**config.mk**
```make
export PLATFORM = asap7
export DESIGN_NAME = nlfsr_tap_feedback_flat
export DESIGN_NICKNAME = d
export VERILOG_FILES = /design/src/rtl/nlfsr_pkg.sv /design/src/rtl/nlfsr_tap_feedback_if.sv /design/src/rtl/nlfsr_tap_mux.sv /design/src/rtl/nlfsr_tap_feedback.sv /design/src/flat_wrapper.sv
export SDC_FILE = /design/constraint.sdc
export NUM_CORES = 1
export LEC_CHECK = 0
export ABC_AREA = 1
export BUFFER_PORTS_ARGS = -buffer_cell BUFx2_ASAP7_75t_R
export CAP_MARGIN = 20
export CORE_ASPECT_RATIO = 0.9
export CORE_MARGIN = 1
export CORE_UTILIZATION = 40
export CORNER = BC
export CTS_CLUSTER_DIAMETER = 15
export DETAILED_ROUTE_END_ITERATION = 8
export HOLD_SLACK_MARGIN = 12.0
export SLEW_MARGIN = 20
export SYNTH_ARGS = -nofsm -noshare
export SYNTH_HDL_FRONTEND = slang
export SYNTH_SLANG_ARGS = --single-unit
```
**constraint.sdc**
```tcl
# times in ps, capacitances in fF
create_clock -name clk -period 240 [get_ports clk]
set_input_delay 48 -clock clk [delete_from_list [all_inputs] [get_ports clk]]
set_output_delay 48 -clock clk [all_outputs]
set_load 2 [all_outputs]
```
**src/rtl/nlfsr_pkg.sv**
```systemverilog
// Shared types and defaults for the NLFSR tap feedback unit.
// State encoding, mode constants and default parameter values.
package nlfsr_pkg;

  typedef enum logic [1:0] {
    S_IDLE,
    S_LOAD,
    S_ARMED,
    S_RUN
  } state_t;

  localparam logic MODE_LIN    = 1'b0;
  localparam logic MODE_NONLIN = 1'b1;

  localparam int DEF_NUM_OF_TAPS = 15;
  localparam int DEF_SIZE        = 32;
  localparam int DEF_IDX_W       = 8;
  localparam int DEF_NONLIN_TAPS = 6;
  localparam int DEF_AND_PAIRS   = 1;

endpackage

```
**src/rtl/nlfsr_tap_feedback_if.sv**
```systemverilog
// Coefficient load channel between the loader and the feedback unit.
// Valid/ready handshake plus last marker and sticky error status.
interface nlfsr_tap_feedback_if #(
  parameter int IDX_W = 8
);
  logic             cfg_valid;
  logic             cfg_ready;
  logic [IDX_W-1:0] cfg_data;
  logic             cfg_last;
  logic             cfg_error;

  modport master (
    output cfg_valid, cfg_data, cfg_last,
    input  cfg_ready, cfg_error
  );

  modport slave (
    input  cfg_valid, cfg_data, cfg_last,
    output cfg_ready, cfg_error
  );
endinterface

```
**src/rtl/nlfsr_tap_mux.sv**
```systemverilog
// Selects one NLFSR state bit by tap index.
// Indices outside the register width read as zero.
module nlfsr_tap_mux #(
  parameter int SIZE  = 32,
  parameter int IDX_W = 8
) (
  input  logic [SIZE-1:0]  register,
  input  logic [IDX_W-1:0] idx,
  output logic             sel
);
  localparam int SEL_W = (SIZE > 1) ? $clog2(SIZE) : 1;

  logic in_range;

  assign in_range = int'(idx) < SIZE;
  assign sel = in_range ? register[idx[SEL_W-1:0]] : 1'b0;
endmodule

```
**src/rtl/nlfsr_tap_feedback.sv**
```systemverilog
// NLFSR feedback unit: run-time tap table, tap sampling stage
// and a registered linear / nonlinear feedback stage.
module nlfsr_tap_feedback
  import nlfsr_pkg::*;
#(
  parameter int NUM_OF_TAPS = DEF_NUM_OF_TAPS,
  parameter int SIZE        = DEF_SIZE,
  parameter int IDX_W       = DEF_IDX_W,
  parameter int NONLIN_TAPS = DEF_NONLIN_TAPS,
  parameter int AND_PAIRS   = DEF_AND_PAIRS
) (
  input  logic                clk,
  input  logic                res,
  nlfsr_tap_feedback_if.slave cfg,
  input  logic                start,
  input  logic                mode,
  input  logic [SIZE-1:0]     register,
  output logic                result,
  output logic                result_valid
);
  localparam int PTR_W = $clog2(NUM_OF_TAPS + 1);
  localparam logic [PTR_W-1:0] PTR_ONE = PTR_W'(1);
  localparam logic [PTR_W-1:0] PTR_END = PTR_W'(NUM_OF_TAPS);

  state_t           state, state_n;
  logic [PTR_W-1:0] ptr, ptr_n;
  logic             err_q, err_n;
  logic [IDX_W-1:0] coef [1:NUM_OF_TAPS];

  logic xfer, first, at_end, oor;

  logic [NUM_OF_TAPS:1] tap_bit, t_q;
  logic mode_q, v1, f_val, lin, nl;

  assign cfg.cfg_ready = res && (state != S_RUN);
  assign cfg.cfg_error = err_q;

  assign xfer   = cfg.cfg_valid && cfg.cfg_ready;
  assign first  = (state == S_IDLE) || (state == S_ARMED);
  assign at_end = (ptr == PTR_END);
  assign oor    = int'(cfg.cfg_data) >= SIZE;

  always_comb begin
    state_n = state;
    ptr_n   = ptr;
    err_n   = err_q;
    if (xfer) begin
      err_n = (first ? 1'b0 : err_q) | oor;
      // last must coincide exactly with the final slot
      if (at_end != cfg.cfg_last) begin
        err_n   = 1'b1;
        state_n = S_IDLE;
        ptr_n   = PTR_ONE;
      end else if (at_end) begin
        state_n = S_ARMED;
        ptr_n   = PTR_ONE;
      end else begin
        state_n = S_LOAD;
        ptr_n   = ptr + 1'b1;
      end
    end else begin
      unique case (state)
        S_ARMED: if (start)  state_n = S_RUN;
        S_RUN:   if (!start) state_n = S_ARMED;
        default: ;
      endcase
    end
  end

  always_ff @(posedge clk or negedge res) begin
    if (!res) begin
      state <= S_IDLE;
      ptr   <= PTR_ONE;
      err_q <= 1'b0;
      for (int i = 1; i <= NUM_OF_TAPS; i++)
        coef[i] <= '0;
    end else begin
      state <= state_n;
      ptr   <= ptr_n;
      err_q <= err_n;
      if (xfer) coef[ptr] <= cfg.cfg_data;
    end
  end

  for (genvar i = 1; i <= NUM_OF_TAPS; i++) begin : g_tap
    nlfsr_tap_mux #(
      .SIZE  (SIZE),
      .IDX_W (IDX_W)
    ) u_mux (
      .register (register),
      .idx      (coef[i]),
      .sel      (tap_bit[i])
    );
  end

  always_comb begin
    lin = ^t_q;
    nl  = 1'b0;
    for (int k = 1; k <= AND_PAIRS; k++)
      nl = nl ^ (t_q[NONLIN_TAPS-2*k+2]
               & t_q[NONLIN_TAPS-2*k+1]);
    for (int i = 1; i <= NONLIN_TAPS - 2*AND_PAIRS; i++)
      nl = nl ^ t_q[i];
    f_val = (mode_q == MODE_NONLIN) ? nl : lin;
  end

  always_ff @(posedge clk or negedge res) begin
    if (!res) begin
      t_q          <= '0;
      mode_q       <= MODE_LIN;
      v1           <= 1'b0;
      result       <= 1'b0;
      result_valid <= 1'b0;
    end else begin
      v1 <= (state == S_RUN);
      if (state == S_RUN) begin
        t_q    <= tap_bit;
        mode_q <= mode;
      end
      result_valid <= v1;
      if (v1) result <= f_val;
    end
  end
endmodule

```
**src/flat_wrapper.sv**
```systemverilog
// flat-port wrapper written by rule: the top's interface ports become plain ports
module nlfsr_tap_feedback_flat import nlfsr_pkg::*;
#(
  parameter int NUM_OF_TAPS = DEF_NUM_OF_TAPS,
  parameter int SIZE        = DEF_SIZE,
  parameter int IDX_W       = DEF_IDX_W,
  parameter int NONLIN_TAPS = DEF_NONLIN_TAPS,
  parameter int AND_PAIRS   = DEF_AND_PAIRS
)
  (clk, res, start, mode, register, result, result_valid, cfg_cfg_valid, cfg_cfg_data, cfg_cfg_last, cfg_cfg_ready, cfg_cfg_error);
  nlfsr_tap_feedback_if #(.IDX_W(IDX_W)) cfg_i ();
  input  logic clk;
  input  logic res;
  input  logic start;
  input  logic mode;
  input  logic [SIZE-1:0] register;
  output logic result;
  output logic result_valid;
  input wire logic [$bits(cfg_i.cfg_valid)-1:0] cfg_cfg_valid;
  input wire logic [$bits(cfg_i.cfg_data)-1:0] cfg_cfg_data;
  input wire logic [$bits(cfg_i.cfg_last)-1:0] cfg_cfg_last;
  output wire logic [$bits(cfg_i.cfg_ready)-1:0] cfg_cfg_ready;
  output wire logic [$bits(cfg_i.cfg_error)-1:0] cfg_cfg_error;
  assign cfg_i.cfg_valid = cfg_cfg_valid;
  assign cfg_i.cfg_data = cfg_cfg_data;
  assign cfg_i.cfg_last = cfg_cfg_last;
  assign cfg_cfg_ready = cfg_i.cfg_ready;
  assign cfg_cfg_error = cfg_i.cfg_error;
  nlfsr_tap_feedback #(.NUM_OF_TAPS(NUM_OF_TAPS), .SIZE(SIZE), .IDX_W(IDX_W), .NONLIN_TAPS(NONLIN_TAPS), .AND_PAIRS(AND_PAIRS)) u_core (.clk(clk), .res(res), .cfg(cfg_i), .start(start), .mode(mode), .register(register), .result(result), .result_valid(result_valid));
endmodule
```
==> results of run 1 <==
## metal layers
metal  vias up  GRT usage (%)  share of wire [%]
M7           -              0                  0
M6           0              0                  0
M5           0          2.185                1.8
M4          88          3.733                 12
M3         976          23.50                 49
M2        8672          28.04                 37
M1        5349              -                  -
## through the flow
stage / power, mW / std cells / util [%] / area (sq um)
after floorplan: 4.733 / 1681 / - / 199.5
after global routing: 6.478 / 1855 / 44.49 / 211.0
after detailed placement: 5.068 / 1816 / 42.90 / 203.4
final: 6.264 / 1855 / 44.49 / 211.0
after CTS: 6.262 / 1855 / 44.49 / 211.0
after global placement: 5.041 / 1816 / 42.90 / 203.4
## worst paths after layout
kind	startpoint	end
max	u_core.state[1]	u_core.coef[13]
min	res	u_core.result_valid
max reg2reg	u_core.state[1]	u_core.coef[13]
min reg2reg	u_core.v1	u_core.result_valid
max in group asynchronous	res	u_core.coef[5]
min in group clk	cfg_cfg_last	u_core.ptr[1]
## tightest hold or removal path, delay by kind of cell
family / cells / cell delay (ps)
buf+inv: 3 / 54
## flip-flops by register name (all words and copies together), names as in the netlist
name                  count
u_core.ptr                4
u_core.t_q               15
u_core.cfg.cfg_error      1
u_core.state              2
u_core.mode_q             1
u_core.coef             120
u_core.result             1
u_core.result_valid       1
u_core.v1                 1
## logic make-up after synthesis
| kind of cell | Yosys count | synth area share (%) |
|---|---|---|
| AND/OR/NAND/NOR | 397 | 19.34 |
| buffers and inverters | 262 | 8.560 |
| flip-flops | 146 | 28.65 |
| other | 1 | 0.02264 |
| XOR/XNOR | 14 | 1.162 |
| AO/OA/AOI/OAI | 716 | 42.26 |
## final cells by class
type	instances	area, sq um	share of cell area (%)
Clock buffer	21	5.905	2.798
Clock inverter	11	1.152	0.5458
Inverter	122	5.409	2.563
Multi-Input combinational cell	1127	121.2	57.45
Sequential cell	146	55.35	26.23
Tap cell	152	4.432	2.100
Tie cell	146	6.386	3.026
Timing Repair Buffer	130	11.15	5.286
## cells in the mapped netlist
cell type,instances,area share (%)
OR2x2,17,0.77
NAND2x2,15,1.1
AND4x1,15,0.79
OA21x2,133,7.0
BUFx3,2,0.091
NAND2x1,96,4.3
TIEHIx1,1,0.023
OR4x1,1,0.053
BUFx2,127,4.8
INVx1,119,2.7
XOR2x2,13,1.1
DFFASRHQNx1,146,29
BUFx6f,9,0.68
NOR2x2,1,0.075
AND2x2,41,1.9
AOI21x1,129,7.8
INVx4,1,0.045
XNOR2x2,1,0.083
NOR3x1,12,1.0
OA211x2,2,0.12
AND3x4,5,0.53
NOR2x1,192,8.7
AOI211x1,38,3.4
AND3x1,2,0.091
OAI21x1,292,18
AO21x1,110,5.0
AOI221x1,12,1.3
BUFx12f,1,0.14
INVx2,2,0.060
BUFx4f,1,0.060
## power by group through the flow
stage                     registers [mW]  clock network (mW)  logic [mW]
after global routing                1.55                1.23        3.70
after floorplan                     1.44                   0        3.29
after global placement              1.54                   0        3.50
after CTS                           1.53                1.20        3.53
final                               1.53                1.19        3.55
after detailed placement            1.54                   0        3.53
==> out/qor.yml, run 1 <==
drc_errors: 0
setup_viol: 0
slew_headroom_pct: 38.92
grt_max_degree: 76
run_status: "finished clean"
seq_power_share_pct: 24.4
area_growth_pct: 9.246
rows: 76
maxSlewViolCount: 0
p_switching_mw: 2.854
start_util_pct: 40.73
wl_per_cell_microns: 2.984
dieArea_sq_um: 574.9
hold_slack_ps: 16.92
root_buffer: "BUFx8"
peakVddDrop_uv: 8137
setup_tns_ps: 0
pwr-share-comb_pct: 56.6
critPathRequiredTime_ps: 286
max_cap_viol_count: 0
io_pins: 50
worstMarginPinSlew_ps: 195.5
m3_length_microns: 2731
fin_skew_ps: 5.873
dp_slack_ps: 29.49
hold_class: "input port to asynchronous set/reset pin"
routed_wl_microns: 5536
ys_seq_area_share_pct: 28.65
end_kind: "flop"
cp_top_family: "simple AND/OR/NAND/NOR gates"
regToRegSetupSlack_ps: 23
finalNetCount: 1736
dr.pass1.iters: 4
hold_buffers: 7
gp_congestion: 0.5926
antenna_cells: 0
cell_internal_pwr_mw: 3.410
crit_type: "flop to flop"
vias: 15090
m2_length_microns: 2061
path_cells: "INVx4 > NAND2x2 > AND3x4 > AND3x4 > NAND2x2 > NAND2x1 > OA21x2"
synth_seq_cells: 146
rsz0062_at_grt: "no"
detailed_place_hpwl_microns: 3629
mostFrequentLayoutCell: "OAI21x1"
fin_ws_ps: 22.68
max_stage_delay_ps: 53
die_w_microns: 25.16
clock.fmax_ghz: 4.601
netlist_instances: 1536
drt_iter0_markers: 332
clkLatencyLatePin_ps: 63
cts_max_path_buffers: 2
hold_violations: 0
grt_pass1_wl_microns: 8100
pwr-share-clk_pct: 19.0
crit_buf_inv: 1
grt_pass1_vias: 12930
ys_warn_count: 1
path_clk_slew_ps: 10
synthDistinctLibCells: 30
path_max_fanout: 16
drive_gt1_share_pct: 23.08
cp_num_cells: 7
filler_cell_count: 2475
grt.overflow.total: 0
io_buffers: 49
die_h_microns: 22.85
cts-buffers-inserted: 17
slowest_stage: "DFFASRHQNx1"
avgSynthCellArea_sq_um: 0.1258
cts.sinks: 146
cp.arrival_ps: 263
viasPerCell: 8.132
core_sq_um: 474.3
p_leak_nw: 108.7
ant_nets: 0
switching_share_pct: 45.56
grt.total_usage_pct: 11.79
startpoint_type: "flop"
synth_area_sq_um: 193.2
cts_resized: 0
powerDensity_nw_per_um2: 29690
min_period_ps: 217.3
cts_tree: "built"
layout_common_cells: "292 x OAI21x1, 192 x NOR2x1, 146 x DFFASRHQNx1, 146 x TIEHIx1, 133 x OA21x2"
rr_worst_depth: 7
period_share_pct: 90.55
cts_htree_levels: 4
wl_m4_microns: 644
post_cts.repair.setup_buffers: 0
No activity file was read; power rests on OpenSTA's default activity.
==> run 2, diff against run 1 <==
--- a/config.mk
+++ b/config.mk
@@ -5,7 +5,7 @@
 export SDC_FILE = /design/constraint.sdc
 export NUM_CORES = 1
 export LEC_CHECK = 0
-export ABC_AREA = 1
+export ABC_AREA = 0
 export BUFFER_PORTS_ARGS = -buffer_cell BUFx2_ASAP7_75t_R
 export CAP_MARGIN = 20
 export CORE_ASPECT_RATIO = 0.9
==> out/qor.yml, run 2 <==
run_status: "finished clean"
grt_pass1_wl_microns: 6894
netlist_top_cells_count: "247 x NAND2x1, 227 x OA211x2, 171 x AO21x1"
cts.sinks: 146
netlist_instances: 1482
finalNetCount: 1641
dieArea_sq_um: 535.3
p_leak_nw: 116.6
ant_nets: 0
maxSlewViolCount: 0
cts-buffers-inserted: 17
die_w_microns: 24.28
ys_warn_count: 1
post-synth-top-count-cell: "NAND2x1"
async_flop_share_pct: 100.0
largestRegisters: "u_core.coef (120), u_core.t_q (15), u_core.ptr (4)"
antenna_cells: 0
routed_wl_microns: 4711
synth_compound_area_share_pct: 27.08
powerDensity_nw_per_um2: 28140
hold_class: "input port to asynchronous set/reset pin"
gp_congestion: 0.6087
path_clk_slew_ps: 11
detailed_place_hpwl_microns: 3155
path_max_fanout: 34
synth-adder-area-share_pct: 0
synth_seq_cells: 146
start_util_pct: 40.75
startpoint_type: "flop"
cts_tree: "built"
cts_max_path_buffers: 2
ys.flop_type: "DFFASRHQNx1"
synth_area_sq_um: 178.7
grt_max_degree: 94
dr.pass1.iters: 4
synth_comb_area_leader: "simple AND/OR/NAND/NOR gates"
grt.overflow.total: 0
vias: 14400
clock.fmax_ghz: 4.326
fin_skew_ps: 12.62
hold_violations: 0
cp.arrival_ps: 183
synthTopCellsByArea: "DFFASRHQNx1 31%, OA211x2 15%, NAND2x1 12%"
grt.total_usage_pct: 10.52
synthDistinctLibCells: 31
setup_viol: 0
end_kind: "primary output"
avgSynthCellArea_sq_um: 0.1206
crit_type: "flop to primary output"
synth_top_area_share_pct: 30.98
ys_seq_area_share_pct: 30.98
mostFrequentLayoutCell: "NAND2x1"
core_sq_um: 438.5
clkLatencyLatePin_ps: 67
max_cap_viol_count: 0
rsz0062_at_grt: "no"
cts_htree_levels: 4
wl_per_cell_microns: 2.686
worstMarginPinSlew_ps: 211.7
setup_tns_ps: 0
synth-simple-area-share_pct: 29.37
min_period_ps: 231.2
final_cells: 1754
critPathRequiredTime_ps: 192
yosysTopAreaCell: "DFFASRHQNx1"
yosys.area_share.xor_xnor_pct: 1.444
grt_pass1_vias: 11900
drive_gt1_share_pct: 30.35
peakVddDrop_uv: 7215
top_register: "u_core.coef"
slew_headroom_pct: 33.85
viasPerCell: 8.210
die_h_microns: 22.05
root_buffer: "BUFx8"
period_share_pct: 96.32
drt_iter0_markers: 540
io_buffers: 49
layout_common_cells: "247 x NAND2x1, 227 x OA211x2, 171 x AO21x1"
largest_register_ffs: 120
area_growth_pct: 7.850
rows: 73
place_inst: 1715
io_pins: 50
drc_errors: 0
## run 2: cell count changes after synthesis, moves of 61 or more
cell     before  now
OAI21x1     292    0
OA211x2       2  227
NAND2x1      96  247
AOI21x1     129    1
OA21x2      133   40
OR3x1         0   78
NOR2x1      192  129
AO21x1      110  171
## run 2: metal layers
| layer | track usage [%] | share of wire, % | wire length, microns |
|---|---|---|---|
| M7 | 0 | 0 | 0 |
| M6 | 0 | 0 | 0 |
| M5 | 2.039 | 2.0 | 94 |
| M4 | 2.510 | 9.9 | 465 |
| M3 | 21.22 | 50 | 2332 |
| M2 | 25.53 | 39 | 1817 |
## run 2: worst max-delay path, cell delays in order (launching register included)
cell and delay [ps]:
DFFASRHQNx1 50, NOR2x2 16, BUFx12f 21, NOR2x1 10
BUFx2 17
## run 2: what timing repair did
action | CTS | global route
resized for setup | 1 | 1
hold endpoints to repair | 27 | 0
hold buffers | 5 | 0
setup buffers | 1 | 1
setup endpoints to repair | 1 | 1
## run 2: area by class of cell
cell class	count	area, sq um
fillers	2306	245.8
inverters	108	4.724
tie cells	146	6.386
flip-flops and latches	146	55.35
clock inverters	10	1.094
multi-input cells	1056	103.4
well taps	146	4.257
clock buffers	22	6.036
repair buffers	120	11.42
## run 2: cell families after synthesis
family,after synthesis
simple gates,582
compound gates,458
buf+inv,279
flops,146
xor+xnor,16
other cells,1
## run 2: worst paths after layout
| path | from | to | slack (ps) | depth (start not counted) |
|---|---|---|---|---|
| hold / removal | res | u_core.coef[15] | 10 | 3 |
| hold reg to reg | u_core.v1 | u_core.result_valid | 39 | 1 |
| min in group clk | cfg_cfg_last | u_core.state[1] | 18 | 3 |
| setup reg to reg | u_core.state[0] | u_core.coef[88] | 9 | 7 |
| max in group asynchronous | res | u_core.result | 145 | 3 |
| setup / recovery | u_core.state[1] | cfg_cfg_ready | 9 | 4 |
## run 2: report_power, final
group	switching, mW	total [mW]	leakage (nW)	internal [mW]
registers	0.339	1.60	17.9	1.26
clock network	0.450	1.19	6.66	0.742
logic	1.17	2.63	92.0	1.46
## run 2: stage by stage
stage | hold slack [ps] | util, % | setup WS, ps | power, mW | area [sq um]
5_1_grt | 15.52 | 43.95 | 2.616 | 5.581 | 192.7
6_report | 10.01 | 43.95 | 8.825 | 5.423 | 192.7
4_1_cts | 16.32 | 43.91 | 2.851 | 5.404 | 192.6
3_3_place_gp | 39.75 | 42.17 | 20.87 | 4.192 | 184.9
3_5_place_dp | 40.03 | 42.17 | 21.50 | 4.209 | 184.9
2_1_floorplan | 22.21 | - | 13.32 | 4.066 | 185.0
